File: config.mk
export PLATFORM = ihp-sg13g2
export DESIGN_NAME = axi_read_arbiter_rr
export DESIGN_NICKNAME = d
export VERILOG_FILES = /design/src/rtl/axi_arb_pkg.sv /design/src/rtl/rr_picker.sv /design/src/rtl/axi_read_arbiter_rr.sv
export SDC_FILE = /design/constraint.sdc
export NUM_CORES = 1
export LEC_CHECK = 0
export ABC_AREA = 1
export BUFFER_PORTS_ARGS = -buffer_cell sg13g2_buf_2
export CAP_MARGIN = 20
export CORE_MARGIN = 25
export CORE_UTILIZATION = 52
export DETAILED_ROUTE_END_ITERATION = 8
export GPL_ROUTABILITY_DRIVEN = 0
export PLACE_DENSITY_LB_ADDON = 0.3
export SLEW_MARGIN = 25
export SYNTH_ARGS = -nofsm -noshare
export SYNTH_HDL_FRONTEND = slang
export SYNTH_SLANG_ARGS = --single-unit
File: constraint.sdc
create_clock -name clk -period 6.6 [get_ports clk]
set_input_delay 1.98 -clock clk [delete_from_list [all_inputs] [get_ports clk]]
set_output_delay 1.98 -clock clk [all_outputs]
set_load 0.03 [all_outputs]
File: src/rtl/axi_arb_pkg.sv
// Shared types and constants for the round-robin AXI read arbiter.
package axi_arb_pkg;

  typedef enum logic [1:0] {IDLE, ADDR, DATA} arb_state_e;

  localparam int LEN_WIDTH   = 4;
  localparam int MAX_MASTERS = 16;

  function automatic int idx_width(input int n);
    return (n > 1) ? $clog2(n) : 1;
  endfunction

endpackage

File: src/rtl/rr_picker.sv
// Combinational round-robin picker: first requester after 'last', wrapping at N-1 -> 0.
module rr_picker
  import axi_arb_pkg::*;
#(
  parameter int N  = 9,
  parameter int IW = idx_width(N)
) (
  input  logic [N-1:0]  req,
  input  logic [IW-1:0] last,
  output logic          gnt_valid,
  output logic [IW-1:0] gnt_idx
);

  function automatic logic [IW-1:0] wrap_idx(input logic [IW-1:0] base, input int off);
    return IW'((int'(base) + off) % N);
  endfunction

  // Scan from the farthest offset down so the nearest requester after 'last' is the one kept.
  always_comb begin
    gnt_valid = 1'b0;
    gnt_idx   = '0;
    for (int k = N; k >= 1; k--) begin
      if (req[wrap_idx(last, k)]) begin
        gnt_valid = 1'b1;
        gnt_idx   = wrap_idx(last, k);
      end
    end
  end

endmodule

File: src/rtl/axi_read_arbiter_rr.sv
// N-master round-robin AXI read arbiter, one burst in flight, ARID = granted master index.
// Define ARB_PERF_EN to add per-master saturating grant/wait counters and their output ports.
module axi_read_arbiter_rr
  import axi_arb_pkg::*;
#(
  parameter int READ_MASTERS = 9,
  parameter int ADDR_WIDTH   = 26,
  parameter int DATA_WIDTH   = 32,
  parameter int ID_WIDTH     = 4
) (
  input  logic                             clk,
  input  logic                             rst_n,
  input  logic [READ_MASTERS-1:0]          m_arvalid,
  output logic [READ_MASTERS-1:0]          m_arready,
  input  logic [READ_MASTERS*LEN_WIDTH-1:0] m_arlen,
  input  logic [READ_MASTERS*ADDR_WIDTH-1:0] m_araddr,
  output logic [READ_MASTERS-1:0]          m_rvalid,
  input  logic [READ_MASTERS-1:0]          m_rready,
  output logic                             m_rlast,
  output logic [DATA_WIDTH-1:0]            m_rdata,
  output logic                             ARVALID,
  input  logic                             ARREADY,
  output logic [ID_WIDTH-1:0]              ARID,
  output logic [LEN_WIDTH-1:0]             ARLEN,
  output logic [ADDR_WIDTH-1:0]            ARADDR,
  input  logic                             RVALID,
  output logic                             RREADY,
  input  logic                             RLAST,
  input  logic [ID_WIDTH-1:0]              RID,
  input  logic [DATA_WIDTH-1:0]            RDATA,
  output logic                             err
`ifdef ARB_PERF_EN
  ,
  output logic [READ_MASTERS*32-1:0]       perf_grant_cnt,
  output logic [READ_MASTERS*32-1:0]       perf_wait_cnt
`endif
);

  localparam int IW = idx_width(READ_MASTERS);

  arb_state_e            state_reg, state_next;
  logic [IW-1:0]         last_grant_reg;
  logic [IW-1:0]         gnt_reg;
  logic [LEN_WIDTH-1:0]  len_reg;
  logic [ADDR_WIDTH-1:0] addr_reg;
  logic [LEN_WIDTH-1:0]  beat_cnt_reg;
  logic                  err_reg;

  logic                  pick_valid;
  logic [IW-1:0]         pick_idx;
  logic                  rid_match;
  logic                  r_hs;

  rr_picker #(.N(READ_MASTERS), .IW(IW)) u_picker (
    .req       (m_arvalid),
    .last      (last_grant_reg),
    .gnt_valid (pick_valid),
    .gnt_idx   (pick_idx)
  );

  assign rid_match = (RID == ID_WIDTH'(gnt_reg));
  assign r_hs      = (state_reg == DATA) && RVALID && rid_match && m_rready[gnt_reg];

  assign ARID    = ID_WIDTH'(gnt_reg);
  assign ARLEN   = len_reg;
  assign ARADDR  = addr_reg;
  assign err     = err_reg;
  assign m_rlast = RLAST;
  assign m_rdata = RDATA;

  always_comb begin
    state_next = state_reg;
    m_arready  = '0;
    m_rvalid   = '0;
    RREADY     = 1'b0;
    ARVALID    = 1'b0;
    case (state_reg)
      IDLE: begin
        if (pick_valid) begin
          m_arready[pick_idx] = 1'b1;
          state_next          = ADDR;
        end
      end
      ADDR: begin
        ARVALID = 1'b1;
        if (ARREADY) state_next = DATA;
      end
      DATA: begin
        // Beats carrying a foreign RID are neither routed nor accepted.
        if (RVALID && rid_match) begin
          m_rvalid[gnt_reg] = 1'b1;
          RREADY            = m_rready[gnt_reg];
          if (m_rready[gnt_reg] && RLAST) state_next = IDLE;
        end
      end
      default: state_next = IDLE;
    endcase
  end

  always_ff @(posedge clk or negedge rst_n) begin
    if (!rst_n) begin
      state_reg      <= IDLE;
      last_grant_reg <= IW'(READ_MASTERS - 1);
      gnt_reg        <= '0;
      len_reg        <= '0;
      addr_reg       <= '0;
      beat_cnt_reg   <= '0;
      err_reg        <= 1'b0;
    end else begin
      state_reg <= state_next;
      if (state_reg == IDLE && pick_valid) begin
        gnt_reg  <= pick_idx;
        len_reg  <= m_arlen[int'(pick_idx)*LEN_WIDTH +: LEN_WIDTH];
        addr_reg <= m_araddr[int'(pick_idx)*ADDR_WIDTH +: ADDR_WIDTH];
      end
      if (state_reg == ADDR && ARREADY) beat_cnt_reg <= '0;
      if (r_hs) begin
        beat_cnt_reg <= beat_cnt_reg + 1'b1;
        if (RLAST != (beat_cnt_reg == len_reg)) err_reg <= 1'b1;
        if (RLAST) last_grant_reg <= gnt_reg;
      end
      if (state_reg == DATA && RVALID && !rid_match) err_reg <= 1'b1;
    end
  end

`ifdef ARB_PERF_EN
  for (genvar gi = 0; gi < READ_MASTERS; gi++) begin : g_perf
    logic [31:0] grant_cnt_reg;
    logic [31:0] wait_cnt_reg;

    always_ff @(posedge clk or negedge rst_n) begin
      if (!rst_n) begin
        grant_cnt_reg <= '0;
        wait_cnt_reg  <= '0;
      end else begin
        if (m_arvalid[gi] && m_arready[gi] && grant_cnt_reg != '1)
          grant_cnt_reg <= grant_cnt_reg + 1'b1;
        if (m_arvalid[gi] && !m_arready[gi] && wait_cnt_reg != '1)
          wait_cnt_reg <= wait_cnt_reg + 1'b1;
      end
    end

    assign perf_grant_cnt[gi*32 +: 32] = grant_cnt_reg;
    assign perf_wait_cnt[gi*32 +: 32]  = wait_cnt_reg;
  end
`endif

endmodule

==> impl_metrics.yaml, run 1 <==
global_route:
  grt_use_total_pct: 13.67
  grt_max_degree: 9
  grt_antenna_before_repair: 0
  use_metal4_pct: 0.5212
  use_metal3_pct: 23.61
  grt_pass1_wl_mm: 60.21
  grt_busiest_layer: "Metal2"
  metal2_usage_pct: 31.38
  grt_remaining_overflow: 0
  grt_pass1_vias: 8462
floorplanning:
  dieArea_um2: 39060
  initial_core_util_pct: 53.72
  ioPinCount: 417
  taps: 0
  coreArea_um2: 21100
  die_w_um: 197.6
  rows: 38
  die_h_um: 197.6
cells_and_area:
  largest_reg_flops: 26
  num_antenna_cells: 0
  utilization_pct: 67.91
  area_delta_synth_final_pct: 26.41
  fin_nets: 1780
  drive_above_1_share_pct: 28.86
placement:
  numPortBuffers: 352
  dpl.hpwl_mm: 36.77
  post-place-ws_ns: 0.7376
clocking:
  h-tree-depth: 3
  cts_tree: "built"
  cts_buffers: 9
  cts-root-buf: "buf_8"
  cts.clk_slew.worst_paths_ns: 0.03
  clk_latency_ns: 0.17
  clockBufferDepth: 2
  postCtsSetupBuffers: 0
  cts-resized-gates: 0
  cts_hold_buf: 0
  cts.sinks: 45
logic_synthesis:
  ys_ff_latch: 45
  synthCells: 1100
  syn_nets: 1429
  synth_ff_type: "dfrbpq_1"
  seq_area_frac_synth_pct: 19.45
  ys_warn_count: 1
  yosysUniqueCellTypes: 30
  syn_area_um2: 11330
  avgSynthCellArea_um2: 10.30
timing:
  fin_tns_setup_ns: 0
  clock.fmax_mhz: 168.3
  worstMarginPinSlew_ns: 0.5746
  finalHoldViolations: 0
  min_period_ns: 5.940
  finalWorstSetupSlack_ns: 0.6595
  skew_ns: 0.003470
  rsz0062_at_grt: "false"
  setup_viol: 0
  maxSlewHeadroom_pct: 77.08
  drv_fanout: 0
  slew_violations: 0
  fin_crit_sh_pct: 90.01
route:
  dr.pass1.iters: 5
  ant_nets: 0
  drc: 0
  wl_metal4_mm: 2.046
  routed-wl-metal3_mm: 20.24
  wl_metal2_mm: 19.50
  avgRoutedWirePerCell_um: 28.81
  drt_wl_total_mm: 41.83
  first_iter_violations: 720
  vias: 8650
  viasPerCell: 5.957
setup_path:
  start_kind: "input pin"
  cp_max_fo: 8
  required_ns: 4.62
  timing.critical_path.arrival_ns: 3.96
  end_kind: "primary output"
  crit_type: "input pin to primary output"
outcome:
  status: "finished, final reports clean"
min_path:
  hold_path_class: "flip-flop to flip-flop"
job:
  maxCapViolCount: 0
## placed cells by master, fill, tap and decap left out, drive strengths merged
cell	synthesis	routed
nand2	269	269
inv	76	79
xnor2	2	2
a22oi	34	34
o21ai	45	45
a221oi	1	1
dfrbpq	45	45
nand3	143	143
and3	1	1
xor2	10	10
nor3	8	8
nand2b	13	13
or2	2	2
buf	95	444
a21oi	128	128
nand3b	2	2
nor4	3	3
nand4	6	6
nor2	126	126
nor2b	91	91
## worst max-delay path, cell delays in order
cell and delay [ns]:
buf_2 0.06, inv_1 0.15, nand3_1 0.12, nand3_1 0.06, nand2_1 0.07, nand2_1 0.04, nand2_1 0.08, nand2_2 0.07
nand2_1 0.07, inv_1 0.04, a22oi_1 0.06, o21ai_1 0.12, nand2_1 0.08, and3_1 0.10, o21ai_1 0.15, buf_1 0.20
nand2_1 0.26, nor2_1 0.10, buf_2 0.14
## logic make-up (layout without fill, tap and decap cells)
family / Yosys count / in the layout / synth area share [%]
AO/OA/AOI/OAI: 208 / 208 / 17.33
XOR/XNOR: 12 / 12 / 1.537
flip-flops: 45 / 45 / 19.45
buffers and inverters: 171 / 523 / 13.11
AND/OR/NAND/NOR: 664 / 664 / 48.57
## worst paths after layout
kind	cells past startpoint	slack (ns)	to	from
min in group asynchronous	1	2.07	ARADDR[10]	rst_n
max in group asynchronous	3	4.01	state_reg[1]	rst_n
max	19	0.66	m_arready[7]	m_arvalid[4]
min reg2reg	2	0.31	ARADDR[23]	ARADDR[23]
min	2	0.31	ARADDR[23]	ARADDR[23]
max reg2reg	31	2.77	ARLEN[3]	last_grant_reg[3]
## cells in the mapped netlist, types with 3 or more instances
| cell type | number | share of area, % |
|---|---|---|
| xor2_1 | 10 | 1.3 |
| nand3_1 | 143 | 11 |
| a22oi_1 | 34 | 3.3 |
| nor2_1 | 108 | 6.9 |
| o21ai_1 | 45 | 3.6 |
| nor2_2 | 18 | 1.7 |
| inv_2 | 7 | 0.45 |
| dfrbpq_1 | 45 | 19 |
| nor2b_1 | 91 | 7.3 |
| buf_4 | 14 | 1.8 |
| buf_2 | 24 | 1.9 |
| nand2b_1 | 13 | 1.0 |
| nand2_2 | 25 | 2.4 |
| inv_4 | 3 | 0.29 |
| buf_8 | 12 | 2.5 |
| nand4_1 | 6 | 0.58 |
| nor4_1 | 3 | 0.29 |
| buf_1 | 45 | 2.9 |
| nor3_1 | 6 | 0.48 |
| nand2_1 | 244 | 16 |
| inv_1 | 65 | 3.1 |
| a21oi_1 | 126 | 10 |
## metrics by stage
| stage | hold slack [ns] | cell area (µm²) | std cells |
|---|---|---|---|
| 2_1_floorplan | 0.3002 | 11330 | 1100 |
| 5_1_grt | 0.3211 | 14330 | 1452 |
| 3_3_place_gp | 0.2934 | 14100 | 1440 |
| 4_1_cts | 0.3048 | 14330 | 1452 |
| 3_5_place_dp | 0.2983 | 14100 | 1440 |
| 6_report | 0.3069 | 14330 | 1452 |
## per-layer routing
layer | vias up | share of wire, %
Metal5 | - | 0.086
Metal4 | 4 | 4.9
Metal3 | 394 | 48
Metal2 | 3943 | 47
Metal1 | 4309 | -
## cell type report
type | instances | area, µm²
flip-flops and latches | 45 | 2205
clock inverters | 3 | 16.33
inverters | 76 | 455.4
clock buffers | 9 | 212.3
fillers | 1214 | 6770
repair buffers | 435 | 3796
multi-input cells | 884 | 7644
Power of run 1 is left out: the tool's default activity adds up to more than one toggle a clock period on the data nets, which glitch-free logic cannot reach.
==> run 2: changes to the inputs <==
--- a/config.mk
+++ b/config.mk
@@ -9,11 +9,12 @@
 export BUFFER_PORTS_ARGS = -buffer_cell sg13g2_buf_2
 export CAP_MARGIN = 20
 export CORE_MARGIN = 25
-export CORE_UTILIZATION = 52
+export CORE_UTILIZATION = 50
 export DETAILED_ROUTE_END_ITERATION = 8
 export GPL_ROUTABILITY_DRIVEN = 0
 export PLACE_DENSITY_LB_ADDON = 0.3
 export SLEW_MARGIN = 25
 export SYNTH_ARGS = -nofsm -noshare
 export SYNTH_HDL_FRONTEND = slang
+export SYNTH_HIERARCHICAL = 1
 export SYNTH_SLANG_ARGS = --single-unit
==> run 2 against run 1 <==
Die area fell by 3.1%. Worst setup slack lost 0.18 ns. First-iteration DRC count is 0.97% higher. Via count down 2.8%. Clock skew is 0.00093 ns lower. Core utilization is 0.094 points lower. Fmax down 2.9%. Final cell count is 5.7% lower.
==> impl_metrics.yaml, run 2 <==
placement:
  dpl.hpwl_mm: 35.44
  numPortBuffers: 352
cells_and_area:
  final_common_cell: "buf_2"
  fillers: 1152
  area_delta_synth_final_pct: 30.67
  drive_above_1_share_pct: 29.15
  fin_nets: 1697
  mostFrequentLayoutCells: "buf_2, nand2_1, inv_1, o21ai_1, a22oi_1"
  largest_reg_flops: 26
  utilization_pct: 67.82
  num_antenna_cells: 0
clocking:
  cts-resized-gates: 0
  cts_tree: "built"
  cts-root-buf: "buf_8"
  postCtsSetupBuffers: 0
  cts.clk_slew.worst_paths_ns: 0.03
  clockBufferDepth: 2
  h-tree-depth: 3
  cts_hold_buf: 0
  cts.sinks: 45
  cts_buffers: 9
  clk_latency_ns: 0.17
route:
  first_iter_violations: 727
  ant_nets: 0
  drt_wl_total_mm: 40.48
  drc: 0
  viasPerCell: 6.142
  vias: 8408
  avgRoutedWirePerCell_um: 29.57
  dr.pass1.iters: 6
floorplanning:
  coreArea_um2: 20140
  rows: 37
  initial_core_util_pct: 51.90
  taps: 0
  die_h_um: 194.6
  dieArea_um2: 37860
  die_w_um: 194.6
  ioPinCount: 417
timing:
  timing.hold.ws_ns: 0.2962
  fin_tns_setup_ns: 0
  fin_crit_sh_pct: 92.73
  skew_ns: 0.002536
  min_period_ns: 6.120
  setup_viol: 0
  finalHoldViolations: 0
  worstMarginPinSlew_ns: 0.3314
  slew_violations: 0
  clock.fmax_mhz: 163.4
  drv_fanout: 0
  maxSlewHeadroom_pct: 86.78
  rsz0062_at_grt: "false"
pwr:
  p_switching_mw: 1.315
  internal_power_mw: 1.277
  cellLeakagePower_nw: 474.8
  power.share.combinational_pct: 71.3
  power.density_nw_per_um2: 189.8
  switching_share_pct: 50.71
  p_seq_share_pct: 22.1
  clkPwrFrac_pct: 6.6
  vdd_drop_max_mv: 4.340
global_route:
  grt_use_total_pct: 13.58
  grt_pass1_wl_mm: 58.41
  grt_pass1_vias: 8133
  grt_max_degree: 9
  grt_antenna_before_repair: 0
  grt_remaining_overflow: 0
logic_synthesis:
  ys_ff_latch: 45
  synth_ff_type: "dfrbpq_1"
  synthTopCellsByCount: "nand2_1, inv_1, o21ai_1, a22oi_1, a21oi_1"
  yosysTopAreaCellShare_pct: 21.10
  seq_area_frac_synth_pct: 21.10
  syn_nets: 1344
  avgSynthCellArea_um2: 10.30
  ys_top_cells_by_area: "dfrbpq_1, nand2_1, o21ai_1"
  synth_largest_area_cell: "dfrbpq_1"
  syn_area_um2: 10450
  yosysUniqueCellTypes: 31
  synthCells: 1015
  ys_warn_count: 4
  synth_most_common_cell: "nand2_1"
setup_path:
  timing.critical_path.arrival_ns: 4.14
  end_kind: "primary output"
  critPathTopFamily: "simple AND/OR/NAND/NOR gates"
  crit_type: "input pin to primary output"
  cp_max_fo: 8
  cp_num_buf_inv: 5
  cpPeakStageDelay_ns: 0.26
  slowest_stage: "nor2_1"
  required_ns: 4.62
  cpMostUsedCell: "nand2_1"
  start_kind: "input pin"
job:
  maxCapViolCount: 0
outcome:
  status: "finished, final reports clean"
min_path:
  hold_path_class: "flip-flop to flip-flop"
## run 2: path summary, 6_finish.rpt
path / endpoint / startpoint / cells after the start / slack [ns]
worst max register to register: ARADDR[3] / last_grant_reg[2] / 24 / 2.92
max in group asynchronous: ARADDR[14] / rst_n / 5 / 3.59
min in group asynchronous: beat_cnt_reg[2] / rst_n / 1 / 2.04
worst min register to register: ARADDR[8] / ARADDR[8] / 2 / 0.30
worst min-delay path: ARADDR[8] / ARADDR[8] / 2 / 0.30
worst max-delay path: m_arready[2] / m_arvalid[6] / 25 / 0.48
## run 2: tightest hold or removal path: stages (launching register included)
cell	delay, ns
dfrbpq_1	0.17
inv_1	0.03
a22oi_1	0.05
## run 2: layout make-up
type | count | area (µm²) | share of cell area, %
Sequential cell | 45 | 2205 | 16.14
Multi-Input combinational cell | 724 | 6581 | 48.18
Clock buffer | 9 | 212.3 | 1.554
Inverter | 159 | 885.4 | 6.482
Timing Repair Buffer | 429 | 3759 | 27.52
Clock inverter | 3 | 16.33 | 0.1196
## run 2: metrics by stage
| step | worst slack (ns) | cell area (µm²) | instances | power (mW) |
|---|---|---|---|---|
| final | 0.4795 | 13660 | 1369 | 2.593 |
| after global routing | 0.1750 | 13660 | 1369 | 2.797 |
| after CTS | 0.5055 | 13660 | 1369 | 2.559 |
| after detailed placement | 0.5136 | 13430 | 1357 | 2.383 |
| after global placement | 0.6158 | 13430 | 1357 | 2.360 |
| after floorplan | 0.9073 | 10450 | 1015 | 1.849 |
## run 2: power groups by stage
stage | clock (mW) | sequential [mW] | combinational [mW]
after floorplan | 0 | 0.656 | 1.19
after global placement | 0 | 0.573 | 1.79
after detailed placement | 0 | 0.575 | 1.81
after CTS | 0.174 | 0.574 | 1.81
after global routing | 0.186 | 0.583 | 2.03
final | 0.171 | 0.573 | 1.85
## run 2: cell families (layout without fill, tap and decap cells)
family,count (synthesis),in the layout,synth area share (%)
and+or+nand+nor,379,379,29.62
AOI/OAI and AO/OA,332,332,31.52
buffers and inverters,246,600,15.96
DFF,45,45,21.10
xor gates and xnor gates,13,13,1.806
## run 2: layer usage
| metal | up-vias | track usage, % | routed length, µm |
|---|---|---|---|
| Metal1 | 4070 | - | - |
| Metal2 | 3866 | 30.92 | 17820 |
| Metal3 | 455 | 23.54 | 19850 |
| Metal4 | 17 | 0.6175 | 2696 |
| Metal5 | - | 0 | 112 |
Power figures use the tool's default switching activity.
